==> config.mk <==
export PLATFORM = asap7
export DESIGN_NAME = sum_batch_accumulator
export DESIGN_NICKNAME = d
export VERILOG_FILES = /design/src/rtl/sum_batch_accumulator.sv
export SDC_FILE = /design/constraint.sdc
export NUM_CORES = 1
export LEC_CHECK = 0
export ABC_AREA = 1
export BUFFER_PORTS_ARGS = -buffer_cell BUFx3_ASAP7_75t_R
export CAP_MARGIN = 15
export CORE_MARGIN = 2
export CORE_UTILIZATION = 61
export CORNER = TC
export DETAILED_ROUTE_END_ITERATION = 10
export GPL_ROUTABILITY_DRIVEN = 1
export PLACE_DENSITY = 0.82
export SLEW_MARGIN = 5
export SYNTH_ARGS = -nofsm -noshare
export SYNTH_HDL_FRONTEND = slang
export SYNTH_SLANG_ARGS = --single-unit
==> constraint.sdc <==
# times in ps, capacitances in fF
create_clock -name clk -period 740 [get_ports clk]
set_clock_uncertainty 15 [all_clocks]
set_input_delay 222 -clock clk [delete_from_list [all_inputs] [get_ports clk]]
set_output_delay 222 -clock clk [all_outputs]
set_load 3 [all_outputs]
==> src/rtl/sum_batch_accumulator.sv <==
// Sums BATCH consecutive 4-bit samples into an 8-bit total and holds the
// result on a valid/ready output until the downstream consumer takes it.
`timescale 1ns/1ps

module sum_batch_accumulator #(
  parameter int unsigned BATCH = 4
) (
  input  logic       clk,
  input  logic       reset,
  input  logic [3:0] sum_in,
  input  logic       sum_valid,
  output logic       sum_ready,
  input  logic       clear,
  output logic [7:0] out_data,
  output logic       out_valid,
  input  logic       out_ready,
  output logic       busy,
  output logic [7:0] batch_count
);

  localparam int unsigned DATA_W = 8;
  localparam int unsigned CNT_W  = 4;
  localparam logic [CNT_W-1:0] LAST_CNT = CNT_W'(BATCH - 1);

  typedef enum logic [1:0] {
    IDLE  = 2'd0,
    ACCUM = 2'd1,
    HOLD  = 2'd2
  } state_t;

  state_t              state, state_nxt;
  logic [DATA_W-1:0]   acc, acc_nxt;
  logic [CNT_W-1:0]    cnt, cnt_nxt;
  logic [DATA_W-1:0]   out_data_nxt;
  logic                out_valid_nxt;
  logic [DATA_W-1:0]   batch_count_nxt;

  // Handshake flags depend on state only, so they are valid during reset too.
  assign sum_ready = (state != HOLD);
  assign busy      = (state != IDLE);

  // Next-state and datapath updates; clear overrides every other event.
  always_comb begin
    state_nxt       = state;
    acc_nxt         = acc;
    cnt_nxt         = cnt;
    out_data_nxt    = out_data;
    out_valid_nxt   = out_valid;
    batch_count_nxt = batch_count;

    if (clear) begin
      state_nxt     = IDLE;
      acc_nxt       = '0;
      cnt_nxt       = '0;
      out_valid_nxt = 1'b0;
    end else if (state == HOLD) begin
      if (out_valid && out_ready) begin
        out_valid_nxt   = 1'b0;
        batch_count_nxt = batch_count + DATA_W'(1);
        state_nxt       = IDLE;
      end
    end else if (sum_valid && sum_ready) begin
      if (cnt == LAST_CNT) begin
        out_data_nxt  = acc + DATA_W'(sum_in);
        out_valid_nxt = 1'b1;
        acc_nxt       = '0;
        cnt_nxt       = '0;
        state_nxt     = HOLD;
      end else begin
        acc_nxt   = acc + DATA_W'(sum_in);
        cnt_nxt   = cnt + CNT_W'(1);
        state_nxt = ACCUM;
      end
    end
  end

  // State and datapath registers with asynchronous reset.
  always_ff @(posedge clk or posedge reset) begin
    if (reset) begin
      state       <= IDLE;
      acc         <= '0;
      cnt         <= '0;
      out_data    <= '0;
      out_valid   <= 1'b0;
      batch_count <= '0;
    end else begin
      state       <= state_nxt;
      acc         <= acc_nxt;
      cnt         <= cnt_nxt;
      out_data    <= out_data_nxt;
      out_valid   <= out_valid_nxt;
      batch_count <= batch_count_nxt;
    end
  end

endmodule

==> results by group, run 1 <==
Run status
  • Status: finished clean

Timing
  • RSZ-0062 raised after global routing: no
  • Worst hold margin: 43.4 ps
  • Fin. Hold Viols: 0
  • Slew Limit Headroom: between 10% and 20%
  • Final setup viols: 0
  • Setup TNS: 0 ps
  • Min Clock Period, post-route: 427 ps
  • Period utilization: 57.7%
  • Worst Max-Slew Pin Slew: 257 ps
  • Peak Freq: 2.34 GHz
  • Slew Viols, Final: 0

Flow run
  • Max-cap violations: 0

Synth
  • Sequential fraction of the synthesis area: 46.8%
  • Distinct cells, synth: 29
  • Largest family of logic cells by synthesized area: simple AND/OR/NAND/NOR gates
  • Post-synthesis xor/xnor area fraction: 10.8%
  • Simple-gate share of the synthesized area: 19.4%
  • Post-synthesis adder-cell area fraction: 0.812%
  • YS warnings: 1
  • Compound-cell area share of the yosys netlist: 14.2%
  • Netlist Area Pre-Place: approximately 25 um^2
  • Post-synthesis register bit count: 31
  • Avg Cell Area, Syn: between 0.1 and 0.15 um^2
  • Post-Synthesis Cells: around 170

Routing
  • M3 wire length: 215 um
  • DRT iter0 DRCs: 20
  • M2 WL: ~150 um
  • Vias: 1596
  • WL final: roughly 430 um
  • DRT antenna net count: 0
  • WL M4: 36 um
  • DR pass1 iterations: 3
  • Routed vias/inst: approximately 5.7
  • Remaining DRCs: 0
  • WL/cell: 1.52 um

Power
  • Pwr dens: ~3400 nW/um^2
  • Worst IR Drop VDD: 0.00125 V
  • Pleak: 22.1 nW

Finish
  • Fillers: 185
  • Nets@finish: 243
  • Share of layout cells above drive strength 1: 30.3%
  • ANT cells: 0
  • Most common cell after layout, fill and taps aside: INVx1
  • Leading cell types in the layout, fill and taps excluded: INVx1, DFFASRHQNx1, TIEHIx1, BUFx3, XOR2x2
  • Synth-to-Final Area Change: 22.0%

Clock network
  • Hold Buf Count CTS: 0
  • CTS tree: built
  • Root Buffer: BUFx2
  • CTS clock-pin slew for the worst setup and hold paths: 30 ps
  • # clock sinks: 31
  • Postcts setup bufs: 0
  • Number of gates resized after CTS: 0
  • Clock tree buffer depth: 2
  • H-Tree Depth: 2
  • Clock Latency Late Sink: roughly 50 ps
  • CTS buffer count: 5

Setup path
  • Capture point of the worst path: sum_ready
  • Setup crit start kind: register
  • Required time of the critical path: approximately 500 ps
  • Crit path kind: reg2out
  • RR Endpoint: out_data[4]$_DFFE_PP0P_
  • Crit Path Max Fanout: 7
  • Reg-to-reg setup timing slack: roughly 440 ps
  • Critical path arrival: around 190 ps
  • R2R Path Start: acc[0]$_DFFE_PP0P_
  • CP endpoint kind: output port
  • R2R depth: 9
  • Crit. Startpoint: state[0]$_DFFE_PP0P_

Placement
  • Dpl hpwl: 338 um
  • IO buf count: 27
  • GPL Wtd Cong: 0.524

Floorplan
  • Core region area: 39.2 um^2
  • Die area: 109 um^2
  • Initial Util: 64.1%
  • Die Y: 10.4 um
  • Top Ports: 28
  • FP Rows: 23
  • Die width: 10.4 um

Global routing
  • Vias in the first global route: 1521
  • GRT overflow: 0
  • Largest net degree at the start of global routing: 32
  • Global-route wire length before repair: 709 um
  • GRT Util Overall: approximately 5.0%

Hold path
  • Hold crit path type: reg2reg
-- worst min path at each step --
stage / to / from / cells after the start / slack (ps)
detailed placement: acc[6]$_DFFE_PP0P_ / acc[6]$_DFFE_PP0P_ / 1 / 44
floorplan: acc[6]$_DFFE_PP0P_ / acc[6]$_DFFE_PP0P_ / 1 / 41
global placement: acc[6]$_DFFE_PP0P_ / acc[6]$_DFFE_PP0P_ / 1 / 43
CTS: acc[6]$_DFFE_PP0P_ / acc[6]$_DFFE_PP0P_ / 1 / 43
global route: acc[6]$_DFFE_PP0P_ / acc[6]$_DFFE_PP0P_ / 1 / 44
finish: acc[6]$_DFFE_PP0P_ / acc[6]$_DFFE_PP0P_ / 1 / 43
-- routing by layer --
layer / GRT usage (%) / share of wire (%)
M2: 9.99 / 36
M3: 10.3 / 51
M4: 2.13 / 8.5
M5: 1.74 / 4.2
M6: 0 / 0
M7: 0 / 0
-- area by class of cell --
type / instances / area [um^2] / share of cell area [%]
flip-flops and latches: 31 / 11.8 / 38.3
inverters: 37 / 1.68 / 5.47
well taps: 46 / 1.34 / 4.37
multi-input cells: 100 / 11.4 / 37.1
clock inverters: 1 / 0.0729 / 0.238
tie cells: 31 / 1.36 / 4.42
clock buffers: 7 / 0.744 / 2.42
repair buffers: 27 / 2.36 / 7.70
-- Yosys cell counts (all sizes together) --
cell type  count  area share (%)
OA22           1            0.58
NAND2         14             5.3
AND2           8             3.2
OR3            2            0.70
AO21          13             4.6
DFFASRHQN     31              47
OAI21          6             2.8
INV           37             6.7
BUF            2             1.2
NOR2          14             5.3
XOR2          14             8.9
OR4            1            0.41
FA             1            0.81
AO22           1            0.52
XNOR2          3             1.9
TIEHI          1            0.17
OAI22          5             2.9
AND3           9             3.1
AOI22          1            0.58
AOI21          3             1.4
OA21           2            0.81
NAND3          1            0.64
NOR3           1            0.64
-- report_power, final --
group	internal (mW)	leakage (nW)	switching [mW]
Sequential	0.0389	4.97	0.00290
Clock	0.0175	0.964	0.0170
Combinational	0.0130	16.2	0.0157
Total	0.0695	22.1	0.0356
-- sequential cells by signal, indices dropped and copies added, names as in the netlist --
| register | count |
|---|---|
| acc | 8 |
| batch_count | 8 |
| out_data | 8 |
| cnt | 4 |
| state | 2 |
| out_valid | 1 |
-- cells by family (layout without fill, tap and decap cells) --
family / Yosys count / after routing
AND/OR/NAND/NOR: 50 / 50
buffers and inverters: 39 / 72
AO/OA/AOI/OAI: 32 / 32
flip-flops: 31 / 31
XOR/XNOR: 17 / 17
adder cells (fa/ha/maj): 1 / 1
other: 1 / 31
-- critical path: stages (launching register included) --
cell and delay [ps]:
DFFASRHQNx1 79, NAND2x2 32, BUFx3 28
-- through the flow --
stage	std cells	utilization (%)	cell area [um^2]	worst slack (ps)	total power, mW
6_report	280	78.2	30.7	313	0.105
5_1_grt	280	78.2	30.7	304	0.109
4_1_cts	280	78.2	30.7	311	0.106
3_5_place_dp	272	76.1	29.9	280	0.0718
3_3_place_gp	272	76.1	29.9	287	0.0712
2_1_floorplan	201	-	26.4	309	0.0642
Power figures use the tool's default switching activity.
==> inputs of run 2 (changes only) <==
--- a/config.mk
+++ b/config.mk
@@ -9,11 +9,11 @@
 export BUFFER_PORTS_ARGS = -buffer_cell BUFx3_ASAP7_75t_R
 export CAP_MARGIN = 15
 export CORE_MARGIN = 2
-export CORE_UTILIZATION = 61
+export CORE_UTILIZATION = 52
 export CORNER = TC
 export DETAILED_ROUTE_END_ITERATION = 10
 export GPL_ROUTABILITY_DRIVEN = 1
-export PLACE_DENSITY = 0.82
+export PLACE_DENSITY = 0.75
 export SLEW_MARGIN = 5
 export SYNTH_ARGS = -nofsm -noshare
 export SYNTH_HDL_FRONTEND = slang
==> constraint.sdc (replaced) <==
# times in ps, capacitances in fF
create_clock -name clk -period 350 [get_ports clk]
set_clock_uncertainty 15 [all_clocks]
set_input_delay 105 -clock clk [delete_from_list [all_inputs] [get_ports clk]]
set_output_delay 105 -clock clk [all_outputs]
set_load 3 [all_outputs]
==> run 2 against run 1 <==
Clock power up 100%. Combinational power up 110%. Non-clock buffer count up 1. Wire length down 3.1%. Core utilization down 12 points. Critical path type unchanged. Clock-buffer cell count up 1. First-iteration DRC count up 60%. Cell area up 0.57%. Die area up 10%. Total power up 110%. Sequential share of layout area down 0.22 points.
==> results by group, run 2 (synthesized netlist as in run 1, its figures left out) <==
Run status
  • Status: finished clean

Setup path
  • Crit path kind: reg2out
  • Critical path arrival: 191 ps
  • CP endpoint kind: output port
  • Required time of the critical path: about 230 ps
  • Setup crit start kind: register
  • Crit Path Max Fanout: 7

Global routing
  • GRT overflow: 0
  • Global-route wire length before repair: 682 um
  • Vias in the first global route: between 1000 and 1500
  • GRT Util Overall: about 4.3%
  • Largest net degree at the start of global routing: 32

Clock network
  • Root Buffer: BUFx2
  • CTS clock-pin slew for the worst setup and hold paths: around 29 ps
  • CTS tree: built
  • # clock sinks: 31
  • Number of gates resized after CTS: 0
  • Hold Buf Count CTS: 0
  • Clock Latency Late Sink: 50 ps
  • Postcts setup bufs: 0
  • CTS buffer count: 5
  • H-Tree Depth: 2
  • Clock tree buffer depth: 2

Routing
  • WL/cell: 1.45 um
  • DRT antenna net count: 0
  • DRT iter0 DRCs: 32
  • WL final: 412 um
  • Routed vias/inst: 5.56
  • Remaining DRCs: 0
  • Vias: around 1600
  • DR pass1 iterations: 3

Timing
  • Slew Viols, Final: 0
  • Setup TNS: 0 ps
  • RSZ-0062 raised after global routing: no
  • Period utilization: 88.7%
  • Fin. Hold Viols: 0
  • Peak Freq: 3.22 GHz
  • Worst Setup Slack, final: 39.4 ps
  • Worst Max-Slew Pin Slew: 97.3 ps
  • Slew Limit Headroom: 69.6%
  • Min Clock Period, post-route: 311 ps
  • Final setup viols: 0
  • Worst hold margin: 42.8 ps

Hold path
  • Hold crit path type: reg2reg

Finish
  • Fin cells: 285
  • ANT cells: 0
  • Most common cell after layout, fill and taps aside: INVx1
  • Design area: 30.9 um^2
  • Area of the multi-input gates: about 11 um^2
  • Register area: 11.8 um^2
  • Fillers: 279
  • Synth-to-Final Area Change: 22.7%
  • Core Util, Final: 66.6%
  • Biggest regs: acc x8, batch_count x8, out_data x8
  • Nets@finish: about 240
  • Share of layout cells above drive strength 1: a little under a third
  • Leading cell types in the layout, fill and taps excluded: INVx1, DFFASRHQNx1, TIEHIx1, BUFx3, XOR2x2

Flow run
  • Max-cap violations: 0

Floorplan
  • Die width: between 10 and 15 um
  • Die Y: 11.0 um
  • Initial Util: 54.3%
  • Die area: 120 um^2
  • Core region area: 46.3 um^2
  • FP Rows: 25
  • Top Ports: 28

Power
  • Logic pwr share: around 28%
  • Pint: around 0.15 mW
  • Worst IR Drop VDD: 0.00169 V
  • Pleak: 22.2 nW
  • Sw Share: 33.4%
  • Clock Power Share: roughly 32%
  • Total power: 0.220 mW
  • Pwr dens: 7120 nW/um^2
  • Sequential Power Share: 40.2%
  • Switching power: 0.0733 mW

Placement
  • GPL Wtd Cong: 0.520
  • Dpl hpwl: between 300 and 400 um
  • Placed Cells: around 280
  • Post-DP Area: approximately 30 um^2
  • IO buf count: 27
  • Setup slack at placement: between 10 and 15 ps
==> run 2: cell types whose count changed in the layout (fill, tap and decap cells not counted) <==
cell / previous run / this run
INVx3: 2 / 1
BUFx3: 27 / 28
BUFx8: 1 / 2
BUFx2: 5 / 6
BUFx10: 1 / 0
==> run 2: final cells by class <==
type                       instances  share of cell area (%)
inverter                          37                    5.43
sequential                        31                    38.1
clock buffer                       8                    2.55
tap                               50                    4.73
tie                               31                    4.40
multi-input combinational        100                    36.9
timing repair buffer              28                    7.94
==> run 2: worst max-delay path: stages, from the launching register on <==
cell         delay [ps]
DFFASRHQNx1          80
NAND2x2              33
BUFx3                28
==> run 2: per-layer routing <==
| layer | vias to the layer above | part of all wire, % | track usage [%] | routed length [um] |
|---|---|---|---|---|
| M1 | 621 | - | - | - |
| M2 | 880 | 40 | 9.06 | 164 |
| M3 | 67 | 50 | 8.66 | 206 |
| M4 | 18 | 7.5 | 2.08 | 31 |
| M5 | 0 | 2.2 | 1.36 | 9 |
| M6 | 0 | 0 | 0 | 0 |
| M7 | - | 0 | 0 | 0 |
==> run 2: path summary, 6_finish.rpt <==
| path | depth (start not counted) | slack (ps) | endpoint | start |
|---|---|---|---|---|
| min in group asynchronous | 3 | 69 | batch_count[7]$_DFFE_PP0P_ | reset |
| worst max register to register | 9 | 59 | out_data[4]$_DFFE_PP0P_ | acc[0]$_DFFE_PP0P_ |
| worst max-delay path | 2 | 39 | sum_ready | state[0]$_DFFE_PP0P_ |
| max in group asynchronous | 3 | 221 | cnt[3]$_DFFE_PP0P_ | reset |
| worst min-delay path | 1 | 43 | acc[6]$_DFFE_PP0P_ | acc[6]$_DFFE_PP0P_ |
| worst min register to register | 1 | 43 | acc[6]$_DFFE_PP0P_ | acc[6]$_DFFE_PP0P_ |
==> run 2: power by group through the flow <==
stage	registers (mW)	clock network [mW]	logic, mW
2_1_floorplan	0.0901	0	0.0455
3_3_place_gp	0.0906	0	0.0604
3_5_place_dp	0.0908	0	0.0607
4_1_cts	0.0884	0.0718	0.0610
5_1_grt	0.0888	0.0760	0.0634
6_report	0.0884	0.0707	0.0605
==> inputs of run 3 (changes only) <==
--- a/config.mk
+++ b/config.mk
@@ -9,11 +9,12 @@
 export BUFFER_PORTS_ARGS = -buffer_cell BUFx3_ASAP7_75t_R
 export CAP_MARGIN = 15
 export CORE_MARGIN = 2
-export CORE_UTILIZATION = 52
+export CORE_UTILIZATION = 61
 export CORNER = TC
 export DETAILED_ROUTE_END_ITERATION = 10
 export GPL_ROUTABILITY_DRIVEN = 1
-export PLACE_DENSITY = 0.75
+export PLACE_DENSITY = 0.82
+export SKIP_CTS_REPAIR_TIMING = 1
 export SLEW_MARGIN = 5
 export SYNTH_ARGS = -nofsm -noshare
 export SYNTH_HDL_FRONTEND = slang
==> constraint.sdc (replaced) <==
# times in ps, capacitances in fF
create_clock -name clk -period 380 [get_ports clk]
set_clock_uncertainty 15 [all_clocks]
set_input_delay 114 -clock clk [delete_from_list [all_inputs] [get_ports clk]]
set_output_delay 114 -clock clk [all_outputs]
set_load 3 [all_outputs]
==> run 3 against run 2 <==
First-iteration DRC count down 3.1%. Clock-buffer cell count down 1. Sequential power down 8.0%. Non-clock buffer count unchanged. Hold slack better by 0.47 ps. Setup slack better by 21 ps. Register-to-register slack better by 23 ps. Critical path depth unchanged. Sequential share of layout area up 0.11 points. Cell area down 0.28%. Critical endpoint unchanged. Largest power group unchanged. Highest routed layer unchanged.
==> results by group, run 3 (synthesized netlist as in run 1, its figures left out) <==
Run status
  • Status: finished clean

Routing
  • WL final: 417 um
  • DRT antenna net count: 0
  • DRT iter0 DRCs: 31
  • Remaining DRCs: 0
  • WL/cell: about 1.5 um
  • Vias: 1599
  • DR pass1 iterations: 2
  • Routed vias/inst: roughly 5.7

Setup path
  • Crit path kind: reg2out
  • R2R Path Start: acc[0]$_DFFE_PP0P_
  • Crit Path Max Fanout: 7
  • CP bufs+invs: 1
  • Reg-to-reg setup timing slack: 81 ps
  • Critical-path top delay cell: DFFASRHQNx1
  • Required time of the critical path: 251 ps
  • CP endpoint kind: output port
  • Worst path max stage delay: 79 ps
  • Critical path arrival: 191 ps
  • Cell family with most CP delay: flip-flops
  • Setup crit start kind: register
  • Worst-path cell chain: NAND2x2 > BUFx3
  • Stages on the worst setup path: 2
  • R2R depth: 9
  • RR Endpoint: out_data[4]$_DFFE_PP0P_

Finish
  • Register area: 11.8 um^2
  • Fillers: 201
  • Most common cell after layout, fill and taps aside: INVx1
  • ANT cells: 0
  • Biggest regs: acc x8, batch_count x8, out_data x8
  • Nets@finish: 244
  • Share of layout cells above drive strength 1: 30.6%
  • Leading cell types in the layout, fill and taps excluded: INVx1, DFFASRHQNx1, TIEHIx1, BUFx3, XOR2x2
  • Synth-to-Final Area Change: 22.4%
  • Area of the multi-input gates: 11.4 um^2

Clock network
  • Clock tree buffer depth: 2
  • H-Tree Depth: 2
  • Clock Latency Late Sink: 52 ps
  • CTS clock-pin slew for the worst setup and hold paths: around 32 ps
  • CTS buffer count: 5
  • CTS tree: built
  • # clock sinks: 31
  • Root Buffer: BUFx2

Global routing
  • Global-route wire length before repair: 697 um
  • Global-route M2 utilization: between 10 and 15%
  • Largest net degree at the start of global routing: 32
  • Vias in the first global route: 1520
  • GRT Util Overall: between 4 and 5%
  • M3 Use GR: 9.56%
  • GRT M4 Usage: 2.35%
  • GRT overflow: 0
  • Top Usage Layer GRT: M2

Timing
  • Setup TNS: 0 ps
  • Slew Limit Headroom: 72.0%
  • Final setup viols: 0
  • RSZ-0062 raised after global routing: no
  • Fin. Hold Viols: 0
  • Min Clock Period, post-route: 320 ps
  • Peak Freq: 3.13 GHz
  • Period utilization: a little over four fifths
  • Worst Max-Slew Pin Slew: 89.6 ps
  • Slew Viols, Final: 0
  • Worst hold margin: 43.3 ps

Placement
  • IO buf count: 27
  • Dpl hpwl: 329 um
  • GPL Wtd Cong: 0.520

Hold path
  • Hold Path End: acc[6]$_DFFE_PP0P_
  • Hold Startpoint: acc[6]$_DFFE_PP0P_
  • Hold crit path type: reg2reg
  • WHS Path Cells: 1

Floorplan
  • Die width: 10.4 um
  • Top Ports: 28
  • Initial Util: 64.1%
  • Die Y: 10.4 um
  • Die area: approximately 110 um^2
  • FP Rows: 23
  • Core region area: 39.2 um^2

Power
  • Worst IR Drop VDD: 0.00230 V
  • Pleak: 22.2 nW
  • Total power: 0.206 mW
  • Pwr dens: 6690 nW/um^2

Flow run
  • Max-cap violations: 0
-- run 3: cell types whose count changed in the layout (fill, tap and decap cells not counted), sizes merged --
cell | before | now
BUF | 36 | 35
INV | 37 | 38
-- run 3: area by class of cell --
type                            instances  area share, %
Clock inverter                          1          0.237
Inverter                               37           5.45
Clock buffer                            7           2.42
Timing Repair Buffer                   28           7.96
Tie cell                               31           4.41
Sequential cell                        31           38.2
Tap cell                               46           4.36
Multi-Input combinational cell        100           37.0
-- run 3: per-stage QoR --
step / instance area, um^2 / std cells / util [%] / worst slack [ps]
3_3_place_gp: 29.9 / 273 / 76.3 / 34.7
6_report: 30.8 / 281 / 78.4 / 60.4
2_1_floorplan: 26.4 / 201 / - / 57.3
3_5_place_dp: 29.9 / 273 / 76.3 / 28.4
5_1_grt: 30.8 / 281 / 78.4 / 52.1
4_1_cts: 30.8 / 281 / 78.4 / 58.5
-- run 3: worst max path at each step --
stage	from	to	slack [ps]
2_1_floorplan	sum_in[0]	acc[5]$_DFFE_PP0P_	57
3_3_place_gp	sum_in[0]	out_data[5]$_DFFE_PP0P_	35
3_5_place_dp	sum_in[0]	acc[5]$_DFFE_PP0P_	28
4_1_cts	state[0]$_DFFE_PP0P_	sum_ready	58
5_1_grt	state[0]$_DFFE_PP0P_	sum_ready	52
6_report	state[0]$_DFFE_PP0P_	sum_ready	60
-- run 3: report_power, final --
part,switching [mW],internal [mW]
Combinational,0.0302,0.0256
Clock,0.0344,0.0342
Sequential,0.00568,0.0757
-- run 3: worst reg2reg max path, stage by stage, from the launching register on --
cell         delay, ps
DFFASRHQNx1         69
INVx1               18
AND2x2              27
FAx1                25
INVx1               20
OAI21x1             14
AOI21x1             28
XOR2x2              37
NOR2x1              12
AO21x1              18
-- run 3: metal layers --
metal	vias up	routed length (um)
M2	870	155
M1	620	-
M4	23	40
M7	-	0
M3	86	205
M5	0	16
M6	0	0
